===== src/rtl/mem_arb_pkg.sv =====
// rtl/mem_arb_pkg.sv - shared FSM, command and constant definitions for mem_port_arbiter
package mem_arb_pkg;

  // Widths of the latched command; the top-level ADDR_W/DATA_W defaults follow these
  localparam int ARB_ADDR_W = 25;
  localparam int ARB_DATA_W = 32;

  typedef enum logic [1:0] {
    IDLE  = 2'd0,
    ISSUE = 2'd1,
    BUSY  = 2'd2
  } arb_state_t;

  localparam logic [1:0] OPLEN_B = 2'd0;
  localparam logic [1:0] OPLEN_H = 2'd1;
  localparam logic [1:0] OPLEN_W = 2'd2;

  typedef struct packed {
    logic                  rw;
    logic [1:0]            oplen;
    logic [ARB_ADDR_W-1:0] addr;
    logic [ARB_DATA_W-1:0] wdata;
    logic                  is_data;
  } mem_cmd_t;

  // Read data returned alongside err when a transaction times out
  localparam logic [ARB_DATA_W-1:0] ERR_RDATA = '0;

  // Instruction fetches are always word reads with no store data
  function automatic mem_cmd_t instr_cmd(input logic [ARB_ADDR_W-1:0] addr);
    mem_cmd_t c;
    c.rw      = 1'b0;
    c.oplen   = OPLEN_W;
    c.addr    = addr;
    c.wdata   = '0;
    c.is_data = 1'b0;
    return c;
  endfunction

endpackage


===== src/rtl/arb_grant_sel.sv =====
// rtl/arb_grant_sel.sv - winner select with ack masks and data-streak fairness (macro ARB_FAIR_EN)
module arb_grant_sel
  import mem_arb_pkg::*;
#(
  parameter int MAX_DATA_STREAK = 4,
  parameter int STREAK_W        = 3
) (
  input  logic                  i_req,
  input  logic                  i_ack,
  input  logic [ARB_ADDR_W-1:0] i_addr,
  input  logic                  d_req,
  input  logic                  d_ack,
  input  logic                  d_rw,
  input  logic [1:0]            d_oplen,
  input  logic [ARB_ADDR_W-1:0] d_addr,
  input  logic [ARB_DATA_W-1:0] d_wdata,
  input  logic [STREAK_W-1:0]   streak_q,
  output logic                  sel_valid,
  output mem_cmd_t              sel_cmd,
  output logic [STREAK_W-1:0]   streak_d
);

  logic i_elig;
  logic d_elig;
  logic turnaround;
  logic force_i;
  logic pick_d;

  // Eligibility, winner choice and the next streak count for this grant
  always_comb begin
    i_elig     = i_req & ~i_ack;
    d_elig     = d_req & ~d_ack;
    // The ack cycle grants nothing, so the other port cannot leapfrog a
    // requester whose req is still high only because it just got its ack.
    turnaround = i_ack | d_ack;
`ifdef ARB_FAIR_EN
    force_i    = i_elig && (streak_q == STREAK_W'(MAX_DATA_STREAK));
`else
    force_i    = 1'b0;
`endif
    pick_d     = d_elig & ~force_i;
    sel_valid  = (i_elig | d_elig) & ~turnaround;

    if (pick_d) begin
      sel_cmd.rw      = d_rw;
      sel_cmd.oplen   = d_oplen;
      sel_cmd.addr    = d_addr;
      sel_cmd.wdata   = d_wdata;
      sel_cmd.is_data = 1'b1;
    end else begin
      sel_cmd = instr_cmd(i_addr);
    end

    // Streak grows only for data grants that leave instr waiting; it is
    // kept in both builds, but only the fair build acts on it.
    streak_d = '0;
    if (pick_d && i_elig) begin
      if (streak_q == STREAK_W'(MAX_DATA_STREAK)) begin
        streak_d = streak_q;
      end else begin
        streak_d = streak_q + STREAK_W'(1);
      end
    end
  end

endmodule


===== src/rtl/mem_port_arbiter.sv =====
// rtl/mem_port_arbiter.sv - fetch/LSU arbiter for the single SDRAM controller port (fairness via ARB_FAIR_EN)
module mem_port_arbiter
  import mem_arb_pkg::*;
#(
  parameter int ADDR_W          = ARB_ADDR_W,
  parameter int DATA_W          = ARB_DATA_W,
  parameter int TIMEOUT_CYCLES  = 1024,
  parameter int MAX_DATA_STREAK = 4
) (
  input  logic              clk,
  input  logic              rst_n,
  input  logic              i_req,
  input  logic [ADDR_W-1:0] i_addr,
  output logic              i_ack,
  output logic [DATA_W-1:0] i_rdata,
  input  logic              d_req,
  input  logic              d_rw,
  input  logic [1:0]        d_oplen,
  input  logic [ADDR_W-1:0] d_addr,
  input  logic [DATA_W-1:0] d_wdata,
  output logic              d_ack,
  output logic [DATA_W-1:0] d_rdata,
  output logic              err,
  output logic              mem_enable,
  input  logic              mem_ready,
  output logic              mem_is_data,
  output logic              mem_rw,
  output logic [1:0]        mem_oplen,
  output logic [ADDR_W-1:0] mem_addr,
  output logic [DATA_W-1:0] mem_wdata,
  input  logic [DATA_W-1:0] mem_rdata
);

  localparam int TO_W     = (TIMEOUT_CYCLES > 1) ? $clog2(TIMEOUT_CYCLES) : 1;
  localparam int STREAK_W = $clog2(MAX_DATA_STREAK + 1);
  localparam logic [TO_W-1:0] TO_LAST = TO_W'(TIMEOUT_CYCLES - 1);

  arb_state_t           state_q;
  arb_state_t           state_d;
  mem_cmd_t             cmd_q;
  mem_cmd_t             sel_cmd;
  logic                 sel_valid;
  logic [STREAK_W-1:0]  streak_q;
  logic [STREAK_W-1:0]  streak_d;
  logic                 seen_low_q;
  logic [TO_W-1:0]      tcnt_q;
  logic                 do_grant;
  logic                 do_done;
  logic                 do_timeout;

  arb_grant_sel #(
    .MAX_DATA_STREAK (MAX_DATA_STREAK),
    .STREAK_W        (STREAK_W)
  ) u_grant_sel (
    .i_req     (i_req),
    .i_ack     (i_ack),
    .i_addr    (i_addr),
    .d_req     (d_req),
    .d_ack     (d_ack),
    .d_rw      (d_rw),
    .d_oplen   (d_oplen),
    .d_addr    (d_addr),
    .d_wdata   (d_wdata),
    .streak_q  (streak_q),
    .sel_valid (sel_valid),
    .sel_cmd   (sel_cmd),
    .streak_d  (streak_d)
  );

  assign mem_is_data = cmd_q.is_data;
  assign mem_rw      = cmd_q.rw;
  assign mem_oplen   = cmd_q.oplen;
  assign mem_addr    = cmd_q.addr;
  assign mem_wdata   = cmd_q.wdata;

  // FSM state register
  always_ff @(posedge clk) begin
    if (!rst_n) begin
      state_q <= IDLE;
    end else begin
      state_q <= state_d;
    end
  end

  // FSM next state
  always_comb begin
    state_d = state_q;
    case (state_q)
      IDLE:    if (do_grant) state_d = ISSUE;
      ISSUE:   state_d = BUSY;
      BUSY:    if (do_done || do_timeout) state_d = IDLE;
      default: state_d = IDLE;
    endcase
  end

  // FSM outputs: command strobe plus grant/completion/timeout events
  always_comb begin
    mem_enable = 1'b0;
    do_grant   = 1'b0;
    do_done    = 1'b0;
    do_timeout = 1'b0;
    case (state_q)
      IDLE:  do_grant = mem_ready && sel_valid;
      ISSUE: mem_enable = 1'b1;
      BUSY: begin
        // A controller that only just dropped ready has not finished yet,
        // so completion needs ready to have been seen low first.
        do_done    = mem_ready && seen_low_q;
        do_timeout = !do_done && (tcnt_q == TO_LAST);
      end
      default: ;
    endcase
  end

  // Command latch, busy tracking, timeout count and ack/rdata return
  always_ff @(posedge clk) begin
    if (!rst_n) begin
      cmd_q      <= '0;
      streak_q   <= '0;
      seen_low_q <= 1'b0;
      tcnt_q     <= '0;
      i_ack      <= 1'b0;
      d_ack      <= 1'b0;
      err        <= 1'b0;
      i_rdata    <= '0;
      d_rdata    <= '0;
    end else begin
      i_ack <= 1'b0;
      d_ack <= 1'b0;
      err   <= 1'b0;
      if (do_grant) begin
        cmd_q    <= sel_cmd;
        streak_q <= streak_d;
      end
      if (state_q == ISSUE) begin
        seen_low_q <= 1'b0;
        tcnt_q     <= '0;
      end
      if (state_q == BUSY) begin
        if (!mem_ready) seen_low_q <= 1'b1;
        if (!do_done && !do_timeout) tcnt_q <= tcnt_q + TO_W'(1);
      end
      if (do_done || do_timeout) begin
        err <= do_timeout;
        if (cmd_q.is_data) begin
          d_ack   <= 1'b1;
          d_rdata <= do_done ? mem_rdata : ERR_RDATA;
        end else begin
          i_ack   <= 1'b1;
          i_rdata <= do_done ? mem_rdata : ERR_RDATA;
        end
      end
    end
  end

  // A granted requester must keep req high until its ack
  always @(posedge clk) begin
    if (rst_n && state_q != IDLE) begin
      assert (cmd_q.is_data ? d_req : i_req);
    end
  end

endmodule


===== config.mk =====
export PLATFORM = ihp-sg13g2
export DESIGN_NAME = mem_port_arbiter
export DESIGN_NICKNAME = d
export VERILOG_FILES = /design/src/rtl/mem_arb_pkg.sv /design/src/rtl/arb_grant_sel.sv /design/src/rtl/mem_port_arbiter.sv
export SDC_FILE = /design/constraint.sdc
export NUM_CORES = 1
export LEC_CHECK = 0
export ABC_AREA = 0
export BUFFER_PORTS_ARGS = -buffer_cell sg13g2_buf_4
export CORE_MARGIN = 18
export CORE_UTILIZATION = 45
export DETAILED_ROUTE_END_ITERATION = 10
export PLACE_DENSITY = 0.76
export SLEW_MARGIN = 20
export SYNTH_ARGS = -nofsm -noshare
export SYNTH_HDL_FRONTEND = slang
export SYNTH_SLANG_ARGS = --single-unit

===== constraint.sdc =====
create_clock -name clk -period 1.95 [get_ports clk]
set_clock_uncertainty 0.05 [all_clocks]
set_input_delay 0.39 -clock clk [delete_from_list [all_inputs] [get_ports clk]]
set_output_delay 0.39 -clock clk [all_outputs]
set_load 0.01 [all_outputs]

Word-level counts from Yosys, hierarchy flattened
Cells that the tools add are included.
{"block": "totals", "reg_bits": 141, "inputBits": 122, "output_inout_bits": 129}
{"block": "classes", "addsub": 1, "n_eq_ne": 5, "muxes": 17, "bitwise_logic": 9, "reduce_logical": 13}
{"operator": "$mux W61", "count": 1}
{"operator": "$mux W32", "count": 1}
{"operator": "$mux W10", "count": 3}
{"operator": "$add A10 B1 Y10 const B", "count": 1}
{"operator": "$eq A10 B10 Y1 const B", "count": 1}
{"operator": "$mux W1", "count": 9}
{"operator": "$reduce_and A2 Y1", "count": 4}
{"operator": "$pmux W2 S3", "count": 1}
{"operator": "$logic_and A1 B1 Y1", "count": 4}
{"operator": "$mux W2", "count": 2}
{"operator": "$ne A2 B2 Y1 const B", "count": 2}
{"operator": "$not A1 Y1", "count": 4}
{"operator": "$and A1 B1 Y1", "count": 3}
{"operator": "$logic_not A1 Y1", "count": 3}
{"operator": "$eq A2 B1 Y1 const B", "count": 1}
{"operator": "$eq A2 B2 Y1 const B", "count": 1}
{"operator": "$logic_not A2 Y1", "count": 1}
{"operator": "$or A1 B1 Y1", "count": 2}
{"operator": "$logic_or A1 B1 Y1", "count": 1}

Longest topological paths before layout
Gate-level depths: netlist (run 1).
{"block": "depth", "word_depth": 8, "ltp_mapped": 8, "ltp_nobuf": 5}

Cells and area by module
A second synthesis (run 1) with hierarchy kept.
{"block": "hier_totals", "cells_unflattened": 777, "area_unflattened_um2": 13702.3}
{"module": "mem_port_arbiter", "instances": 1, "cells_each": 698, "area_each_um2": 12684.5, "seq_area_each_um2": 7054.4}
{"module": "arb_grant_sel", "instances": 1, "cells_each": 79, "area_each_um2": 1017.9, "seq_area_each_um2": 0.0}

Worst setup path after synthesis (run 1)
Ideal clock, no wire load.
{"block": "synth_timing", "path_type": "input to register", "from": "input port mem_ready", "to": "register cmd_q, in the netlist mem_addr[10]", "setup_time_ns": 0.126, "arrival_time_ns": 1.096, "required_ns": 1.774, "slack_ns": 0.678, "stages": 7, "n_path_buf": 3, "cell_sequence": "buf_4 -> nand2b_1 -> or4_1 -> buf_2 -> buf_1 -> nor2_1 -> nor3_1"}
{"block": "synth_between", "elab_chain_cells": 2}
{"item": "from (decl)", "line": "mem_port_arbiter.sv:25", "rtl": "input logic mem_ready,"}
{"item": "$logic_and A1 B1 Y1", "line": "mem_port_arbiter.sv:103", "rtl": "IDLE: do_grant = mem_ready && sel_valid;"}
{"item": "$mux W1", "line": "mem_port_arbiter.sv:102", "rtl": "case (state_q)"}
{"item": "to (signal assigned)", "line": "mem_port_arbiter.sv:132", "rtl": "cmd_q <= sel_cmd;"}
{"item": "to (decl)", "line": "mem_port_arbiter.sv:40", "rtl": "mem_cmd_t cmd_q;"}
No other way between the ends.
A chain may end at the register's enable or synchronous reset.

Worst setup path after layout (run 1)
{"block": "layout_timing", "from": "register state_q[1]", "to": "register d_rdata[26]"}
{"block": "layout_between", "elab_chain_cells": 4, "word_cells_on_any_way": 6}
{"item": "from (decl)", "line": "mem_port_arbiter.sv:38", "rtl": "arb_state_t state_q;"}
{"item": "from (signal assigned)", "line": "mem_port_arbiter.sv:81", "rtl": "state_q <= state_d;"}
{"item": "$eq A2 B2 Y1 (*)", "line": "mem_port_arbiter.sv:102"}
{"item": "$mux W1", "line": "mem_port_arbiter.sv:102"}
{"item": "$logic_or A1 B1 Y1", "line": "mem_port_arbiter.sv:143", "rtl": "if (do_done || do_timeout) begin"}
{"item": "$reduce_and A2 Y1 (no line)"}
{"item": "to (signal assigned)", "line": "mem_port_arbiter.sv:147", "rtl": "d_rdata <= do_done ? mem_rdata : ERR_RDATA;"}
{"item": "to (decl)", "line": "mem_port_arbiter.sv:22", "rtl": "output logic [DATA_W-1:0] d_rdata,"}
Mark *: on every way between the ends. The rest lies on a longest branch, timed or not.

==> results_dict.tcl, run 1 <==
set metrics [dict create \
    pwr-share-comb 0.077 \
    dieWidth_um 205 \
    tightest_slew_ns 0.308 \
    grt_pass1_wl_mm 47.2 \
    timing.final.crit_share 0.783 \
    h-tree-depth 5 \
    nWellTaps 0 \
    final_layout_size_suffix_gt1_frac 0.245 \
    grt_pass1_vias 6962 \
    synth_top_cell_by_area "dfrbpq_1" \
    postRouteWirelength_mm 30.9 \
    fmax_mhz 655 \
    power.density_nw_per_um2 432 \
    p_switching_mw 1.40 \
    r2r_cells 6 \
    dr.pass1.iters 4 \
    status "finished, violations left" \
    report.final.hold_viol_count 0 \
    drv_fanout 1 \
    numCtsBuffers 49 \
    fin_crit_ns 1.53 \
    finalSetupViolations 0 \
    hold_buffers 0 \
    num-fill-cells 1369 \
    final_core_util 0.681 \
    place_hpwl_mm 25.2 \
    clk_path_buf_depth 3 \
    pin_count 251 \
    hp-class "input port to flip-flop" \
    rsz0062_at_grt "no" \
    crit_chain "nand3b_1 > nor4_2 > buf_2 > buf_1 > o21ai_1 > and2_1" \
    fp.dieH_um 205 \
    crit_fanout 8 \
    critPathLaunch "state_q[1]" \
    cts_root_buf "buf_8" \
    cts_setup_buffers 0 \
    tritoncts "done" \
    crit_slowest_cell "dfrbpq_1" \
    gp_congestion 0.614 \
    io_buffers 250 \
    internal_power_mw 6.84 \
    worstReg2RegEnd "d_rdata[26]" \
    drtIter0Drc 349 \
    total_power_mw 8.24 \
    synthDistinctLibCells 28 \
    ir_drop_mv 5.55 \
    pwr-share-seq 0.500 \
    cp_num_buf_inv 2 \
    grt.total_usage 0.0974 \
    slowest_delay_ns 0.27 \
    clockPowerShare 0.423 \
    synth_top_area_share 0.539 \
    grt_overflow 0 \
    cp.arrival_ns 1.73 \
    n_antenna_cell 0 \
    violations "max-fanout violations" \
    power.leakage_nw 707 \
    ant_nets 0 \
    syn-cell-area_um2 12800 \
    multi_input_area_um2 5010 \
    num_rows 44 \
    nets 1359 \
    clk_latency_ns 0.36 \
    worstHoldStart "d_oplen[1]" \
    worstSetupPathType "flip-flop to flip-flop" \
    ys_seq_area_frac 0.539 \
    rr_startpoint "state_q[1]" \
    cap_violations 0 \
    seqCellArea_um2 6910 \
    drc 0 \
    syn_area_per_cell_um2 16.6 \
    syn_inst 772 \
    yosys_warnings 1 \
    path_delay_family "simple AND/OR/NAND/NOR gates" \
    crit_required_ns 2.15 \
    synth.area.top_cells "dfrbpq_1 54%, nor2_1 5.5%, o21ai_1 5.2%, a21oi_1 5.1%, mux2_1 4.0%" \
    cts.sinks 141 \
    fp.dieArea_um2 41900 \
    synthToLayoutAreaGrowth_pct 48.7 \
    cts.clk_slew.worst_paths_ns 0.03 \
    core_um2 28000 \
    ys.flop_type "dfrbpq_1" \
    cts_resized 0 \
    antenna_found_initial 0 \
    whs_endpoint "mem_oplen[1]" \
    wl_per_cell_um 24.8 \
    slew_viol_final 0 \
    relSlewSlack 0.877 \
    rrSetupSlack_ns 0.42 \
    whs_path_depth 3 \
    startpoint_type "flip-flop" \
    via_per_inst 5.42 \
    swShare 0.170 \
    setup_tns_ns 0 \
    num_vias 6762 \
    yosys_register_bits 141 \
    start_util 0.458 \
    grt_max_degree 17 \
    endpoint_kind "flip-flop" \
]
-- worst reg2reg max path, stage by stage, from the launching register on --
cell	delay [ns]
dfrbpq_1	0.27
nand3b_1	0.27
nor4_2	0.24
buf_2	0.21
buf_1	0.19
o21ai_1	0.10
and2_1	0.08
-- layer usage --
metal	vias to the layer above	track usage	wire length [um]
Metal1	3615	-	-
Metal2	3001	0.227	15100
Metal3	146	0.168	15100
Metal4	0	0.00106	751
Metal5	-	0	0
-- cell type report --
| type | instances | share of cell area |
|---|---|---|
| sequential | 141 | 0.362 |
| clock inverter | 13 | 0.00371 |
| tie | 141 | 0.0537 |
| clock buffer | 49 | 0.0789 |
| multi-input combinational | 524 | 0.263 |
| timing repair buffer | 357 | 0.232 |
| inverter | 23 | 0.00657 |
-- sequential cells by signal, summed over array words and instances, names as in the netlist --
register,count
err,1
seen_low_q,1
mem_wdata,32
mem_oplen,2
i_rdata,32
state_q,2
d_ack,1
mem_rw,1
mem_addr,25
d_rdata,32
tcnt_q,10
i_ack,1
mem_is_data,1
-- synth_stat cells (all sizes together) (2+ instances only) --
library cell  number
nand2              8
inv               23
and2              36
a21oi             72
a22oi             34
nor4              23
nor2              97
or2               18
nand3b             2
nand4             20
mux2              28
or4                2
buf               83
nor3              45
dfrbpq           141
and4               2
nand2b             6
nor2b              3
o21ai             73
a21o               2
nand3             51
-- power by group through the flow --
| stage | Sequential (mW) | Combinational, mW | Clock (mW) |
|---|---|---|---|
| global route | 4.13 | 0.692 | 3.67 |
| floorplan | 4.15 | 0.272 | 0 |
| global placement | 4.15 | 0.622 | 0 |
| detailed placement | 4.15 | 0.628 | 0 |
| finish | 4.12 | 0.634 | 3.49 |
| CTS | 4.12 | 0.631 | 3.52 |
-- kinds of logic after synthesis --
group,share of synthesized area
AND/OR/NAND/NOR,0.218
AO/OA/AOI/OAI,0.133
flip-flops,0.539
buffers and inverters,0.0700
multiplexers,0.0396
other,0.000566
-- worst max-delay path by stage --
stage / endpoint / slack, ns / cells past startpoint
3_5_place_dp: mem_wdata[17] / 0.30 / 7
6_report: d_rdata[26] / 0.42 / 6
5_1_grt: d_rdata[24] / 0.29 / 6
2_1_floorplan: mem_addr[10] / 0.68 / 7
4_1_cts: d_rdata[24] / 0.43 / 6
3_3_place_gp: mem_rw / 0.34 / 7
-- cells in the final DEF (no fill, tap or decap), drive strengths merged --
| master | netlist | final |
|---|---|---|
| a21o | 2 | 2 |
| a21oi | 72 | 72 |
| a22oi | 34 | 34 |
| and2 | 36 | 36 |
| and3 | 1 | 1 |
| and4 | 2 | 2 |
| buf | 83 | 406 |
| dfrbpq | 141 | 141 |
| inv | 23 | 36 |
| mux2 | 28 | 28 |
| nand2 | 8 | 8 |
| nand2b | 6 | 6 |
| nand3 | 51 | 51 |
| nand3b | 2 | 2 |
| nand4 | 20 | 20 |
| nor2 | 97 | 97 |
| nor2b | 3 | 3 |
| nor3 | 45 | 45 |
| nor4 | 23 | 23 |
| o21ai | 73 | 73 |
| or2 | 18 | 18 |
| or3 | 1 | 1 |
| or4 | 2 | 2 |
| tiehi | 1 | 141 |
-- through the flow --
step	area [um2]	worst slack (ns)	hold slack (ns)	instances
finish	19100	0.423	0.149	1248
detailed placement	17500	0.298	0.250	1186
floorplan	13800	0.678	0.230	912
CTS	19100	0.429	0.133	1248
global route	19100	0.289	0.123	1248
global placement	17500	0.344	0.244	1186
Power figures use the tool's default switching activity.
==> run 2, diff against run 1 <==
--- a/config.mk
+++ b/config.mk
@@ -5,12 +5,12 @@
 export SDC_FILE = /design/constraint.sdc
 export NUM_CORES = 1
 export LEC_CHECK = 0
-export ABC_AREA = 0
+export ABC_AREA = 1
 export BUFFER_PORTS_ARGS = -buffer_cell sg13g2_buf_4
 export CORE_MARGIN = 18
 export CORE_UTILIZATION = 45
 export DETAILED_ROUTE_END_ITERATION = 10
-export PLACE_DENSITY = 0.76
+export PLACE_DENSITY = 0.77
 export SLEW_MARGIN = 20
 export SYNTH_ARGS = -nofsm -noshare
 export SYNTH_HDL_FRONTEND = slang
==> constraint.sdc (replaced) <==
create_clock -name clk -period 1.58 [get_ports clk]
set_clock_uncertainty 0.05 [all_clocks]
set_input_delay 0.316 -clock clk [delete_from_list [all_inputs] [get_ports clk]]
set_output_delay 0.316 -clock clk [all_outputs]
set_load 0.01 [all_outputs]
==> results_dict.tcl, run 2 <==
set metrics [dict create \
    synthDistinctLibCells 22 \
    clk_latency_ns 0.36 \
    drc 0 \
    nWellTaps 0 \
    numCtsBuffers 49 \
    synth_top_cell_by_area "dfrbpq_1" \
    synth.area.top_cells "dfrbpq_1 57%, a21oi_1 7.5%, a21oi_2 6.9%, nand2_2 6.0%, nand3_1 5.4%" \
    status "finished, violations left" \
    fp.dieH_um 201 \
    violations "max-fanout violations" \
    cts.sinks 141 \
    ys.flop_type "dfrbpq_1" \
    num_rows 43 \
    critPathLaunch "tcnt_q[1]" \
    yosys.cell_count.top_type "dfrbpq_1" \
    ir_drop_mv 16.6 \
    worstSetupPathType "flip-flop to flip-flop" \
    report.final.hold_viol_count 0 \
    cts_resized 0 \
    layout_common_cells "252 x buf_4, 141 x dfrbpq_1, 141 x tiehi" \
    dr.pass1.iters 4 \
    postLayoutSetupSlackWorst_ns 0.233 \
    p_switching_mw 1.64 \
    h-tree-depth 5 \
    nets 1293 \
    dieWidth_um 201 \
    hold_buffers 0 \
    relSlewSlack 0.891 \
    startpoint_type "flip-flop" \
    place_hpwl_mm 23.6 \
    cts_setup_buffers 0 \
    slew_viol_final 0 \
    worstHoldStart "rst_n" \
    tightest_slew_ns 0.274 \
    swShare 0.165 \
    fp.dieArea_um2 40200 \
    grt_pass1_vias 6341 \
    synth_top_area_share 0.567 \
    r2r_cells 8 \
    yosys_register_bits 141 \
    cp.arrival_ns 1.53 \
    antenna_found_initial 0 \
    power.density_nw_per_um2 536 \
    drtIter0Drc 243 \
    finalSetupViolations 0 \
    synthToLayoutAreaGrowth_pct 52.5 \
    cap_violations 0 \
    io_buffers 250 \
    endpoint_kind "flip-flop" \
    pwr-share-comb 0.065 \
    hp-class "input port to flip-flop" \
    rsz0062_at_grt "no" \
    drv_fanout 1 \
    grt.total_usage 0.0930 \
    via_per_inst 4.99 \
    syn_inst 696 \
    synthTopCellsByCount "141 x dfrbpq_1, 101 x a21oi_1, 89 x nand2_1, 72 x nand3_1, 67 x nand2_2" \
    syn_area_per_cell_um2 17.5 \
    pin_count 251 \
    postRouteWirelength_mm 28.4 \
    pre_cts_ws_ns 0.169 \
    cts_root_buf "buf_8" \
    rr_startpoint "tcnt_q[1]" \
    ys_seq_area_frac 0.567 \
    wl_per_cell_um 24.1 \
    whs_path_depth 3 \
    clockPowerShare 0.432 \
    yosys_warnings 1 \
    cts.clk_slew.worst_paths_ns 0.03 \
    power.leakage_nw 665 \
    timing.final.crit_share 0.852 \
    fin_crit_ns 1.35 \
    internal_power_mw 8.32 \
    fmax_mhz 743 \
    gp_congestion 0.546 \
    final_layout_size_suffix_gt1_frac 0.378 \
    n_antenna_cell 0 \
    start_util 0.457 \
    num_vias 5903 \
    crit_fanout 8 \
    crit_required_ns 1.77 \
    grt_overflow 0 \
    pwr-share-seq 0.503 \
    tritoncts "done" \
    ant_nets 0 \
    grt_max_degree 17 \
    grt_pass1_wl_mm 42.9 \
    core_um2 26700 \
    final_common_cell "buf_4" \
    setup_tns_ns 0 \
    syn-cell-area_um2 12200 \
    clk_path_buf_depth 3 \
]
==> run 2: metrics by stage <==
stage / util / std cells / area [um2] / hold slack (ns) / total power [mW]
finish: 0.697 / 1182 / 18600 / 0.0801 / 9.96
detailed placement: 0.637 / 1120 / 17000 / 0.242 / 5.70
CTS: 0.697 / 1182 / 18600 / 0.0499 / 10.0
global route: 0.697 / 1182 / 18600 / 0.0498 / 10.3
floorplan: - / 836 / 13200 / 0.240 / 5.30
global placement: 0.637 / 1120 / 17000 / 0.240 / 5.69
==> run 2: path summary, 6_finish.rpt <==
kind | end | slack, ns
max | d_rdata[4] | 0.23
min | mem_addr[15] | 0.08
max reg2reg | d_rdata[4] | 0.23
min reg2reg | mem_wdata[1] | 0.25
==> run 2: layer usage <==
layer / vias up / track usage / wire length (um)
Metal4: 4 / 0 / 226
Metal1: 3277 / - / -
Metal3: 51 / 0.149 / 12800
Metal2: 2571 / 0.231 / 15400
Metal5: - / 0 / 6
==> run 2: logic make-up (layout without fill, tap and decap cells) <==
logic type | after synthesis | after routing | synth area share
compound gates | 186 | 186 | 0.165
buf+inv | 77 | 423 | 0.0550
flops | 141 | 141 | 0.567
other cells | 1 | 141 | 0.000596
simple gates | 291 | 291 | 0.213
==> run 2: power groups by stage <==
stage	Sequential (mW)	Clock (mW)	Combinational (mW)
4_1_cts	5.01	4.35	0.648
5_1_grt	5.02	4.52	0.711
2_1_floorplan	5.06	0	0.242
6_report	5.01	4.30	0.648
3_3_place_gp	5.05	0	0.638
3_5_place_dp	5.05	0	0.646
==> run 2: layout make-up <==
| type | count | area [um2] |
|---|---|---|
| fill | 1229 | 8100 |
| timing repair buffer | 340 | 4360 |
| tie | 141 | 1020 |
| inverter | 21 | 122 |
| clock inverter | 13 | 70.8 |
| multi-input combinational | 477 | 4600 |
| sequential | 141 | 6910 |
| clock buffer | 49 | 1500 |
==> run 2: worst max-delay path, stage by stage (launching register included) <==
cell	delay [ns]
dfrbpq_1	0.20
nand3_1	0.21
nor2_2	0.11
nand2_2	0.08
nand2_2	0.05
nand2_2	0.15
buf_1	0.23
nand2_2	0.07
a21oi_2	0.06
==> run 3, diff against run 2 <==
--- a/config.mk
+++ b/config.mk
@@ -7,6 +7,7 @@
 export LEC_CHECK = 0
 export ABC_AREA = 1
 export BUFFER_PORTS_ARGS = -buffer_cell sg13g2_buf_4
+export CORE_ASPECT_RATIO = 0.8
 export CORE_MARGIN = 18
 export CORE_UTILIZATION = 45
 export DETAILED_ROUTE_END_ITERATION = 10
==> constraint.sdc (replaced) <==
create_clock -name clk -period 1.58 [get_ports clk]
set_clock_uncertainty 0.05 [all_clocks]
set_input_delay 0.316 -clock clk [delete_from_list [all_inputs] [get_ports clk]]
set_output_delay 0.316 -clock clk [all_outputs]
set_load 0.005 [all_outputs]
==> results_dict.tcl, run 3 (same netlist as run 2, synthesis figures left out) <==
set metrics [dict create \
    status "finished, violations left" \
    violations "max-fanout violations" \
    crit_slowest_cell "nor4_2" \
    final_core_util 0.708 \
    final_layout_size_suffix_gt1_frac 0.381 \
    p_switching_mw 1.64 \
    swShare 0.165 \
    crit_fanout 8 \
    relSlewSlack 0.901 \
    fp.dieArea_um2 40300 \
    via_per_inst 5.10 \
    path_delay_family "simple AND/OR/NAND/NOR gates" \
    place_area_um2 17100 \
    tightest_slew_ns 0.249 \
    ant_nets 0 \
    slew_viol_final 0 \
    dieWidth_um 220 \
    drtIter0Drc 228 \
    pwr-share-comb 0.064 \
    worstHoldStart "d_wdata[10]" \
    internal_power_mw 8.33 \
    numCtsBuffers 49 \
    num-fill-cells 1199 \
    clockPowerShare 0.433 \
    drc 0 \
    pre_cts_ws_ns 0.00298 \
    hp-class "input port to flip-flop" \
    gp_congestion 0.555 \
    rrSetupSlack_ns 0.13 \
    fmax_mhz 690 \
    power.density_nw_per_um2 535 \
    design_area_um2 18700 \
    ir_drop_mv 10.2 \
    top_layer "Metal4" \
    core_um2 26300 \
    hold_buffers 0 \
    worstReg2RegEnd "mem_wdata[25]" \
    grt_pass1_wl_mm 45.1 \
    grt_overflow 0 \
    routed-wl-metal4_um 883 \
    final_common_cell "buf_4" \
    endpoint_kind "flip-flop" \
    num_rows 38 \
    tritoncts "done" \
    timing.final.crit_share 0.918 \
    io_buffers 250 \
    startpoint_type "flip-flop" \
    grt_max_degree 17 \
    cts.sinks 141 \
    cp_common_cell "buf_1" \
    whs_endpoint "mem_wdata[10]" \
    dr.pass1.iters 4 \
    place_hpwl_mm 24.4 \
    postRouteWirelength_mm 29.9 \
    clk_latency_ns 0.36 \
    report.final.hold_viol_count 0 \
    slowest_delay_ns 0.24 \
    pwr-share-seq 0.503 \
    drv_fanout 1 \
    fin_crit_ns 1.45 \
    postLayoutSetupSlackWorst_ns 0.130 \
    cap_violations 0 \
    holdWs_ns 0.0796 \
    wl_metal3_mm 12.5 \
    clk_path_buf_depth 3 \
    cp.arrival_ns 1.64 \
    dp.cells 1129 \
    whs_path_depth 3 \
    setup_tns_ns 0 \
    wirelength_metal2_mm 16.5 \
    cp_num_buf_inv 3 \
    num_vias 6075 \
    grt.total_usage 0.0979 \
    nWellTaps 0 \
    worstSetupPathType "flip-flop to flip-flop" \
    antenna_found_initial 0 \
    wl_per_cell_um 25.1 \
    fp.dieH_um 183 \
    total_power_mw 9.97 \
    synthToLayoutAreaGrowth_pct 53.1 \
    pin_count 251 \
    r2r_cells 7 \
    grt_pass1_vias 6439 \
    nets 1303 \
    n_antenna_cell 0 \
    rr_startpoint "state_q[0]" \
    cts.clk_slew.worst_paths_ns 0.03 \
    crit_required_ns 1.77 \
    layout_common_cells "251 x buf_4, 141 x dfrbpq_1, 141 x tiehi" \
    start_util 0.463 \
    finalSetupViolations 0 \
    layout.cells.non_filler 1192 \
    crit_chain "nor4_2 > nand3_1 > buf_1 > buf_1 > buf_1 > nand2_1 > a21oi_1" \
    power.leakage_nw 641 \
    cts_root_buf "buf_8" \
    h-tree-depth 5 \
]
-- run 3: per-layer routing --
metal	global-route usage	up-vias
Metal3	0.149	88
Metal2	0.252	2696
Metal4	0.00153	0
Metal5	0	-
Metal1	-	3291
-- run 3: worst max path at each step --
stage | startpoint | slack, ns | cells past startpoint | end
floorplan | mem_ready | 0.45 | 9 | tcnt_q[8]
global placement | mem_ready | 0.09 | 9 | mem_wdata[26]
detailed placement | mem_ready | 0.003 | 10 | mem_addr[1]
CTS | mem_is_data | 0.07 | 3 | mem_is_data
global route | state_q[0] | -0.02 | 7 | mem_wdata[25]
finish | state_q[0] | 0.13 | 7 | mem_wdata[25]
-- run 3: worst reg2reg max path, stage delays in order (launching register included) --
cell      delay (ns)
dfrbpq_1        0.22
nor4_2          0.24
nand3_1         0.20
buf_1           0.18
buf_1           0.14
buf_1           0.16
nand2_1         0.07
a21oi_1         0.07
-- run 3: repair_timing --
action,in CTS,in global routing
setup buffers,0,1
gates resized for setup,0,1
endpoints found under the setup margin,0,4
-- run 3: cell type report --
cell class | count | area, um2 | area share
Multi-Input combinational cell | 477 | 4600 | 0.247
Clock buffer | 49 | 1500 | 0.0807
Clock inverter | 13 | 70.8 | 0.00379
Sequential cell | 141 | 6910 | 0.370
Timing Repair Buffer | 350 | 4420 | 0.237
Inverter | 21 | 122 | 0.00652
Tie cell | 141 | 1020 | 0.0549
-- run 3: power by group through the flow --
stage               Sequential, mW  Combinational, mW  Clock (mW)
detailed placement            5.05              0.635           0
global placement              5.05              0.624           0
floorplan                     5.04              0.242           0
finish                        5.02              0.642        4.31
global route                  5.02              0.707        4.53
CTS                           5.02              0.640        4.35
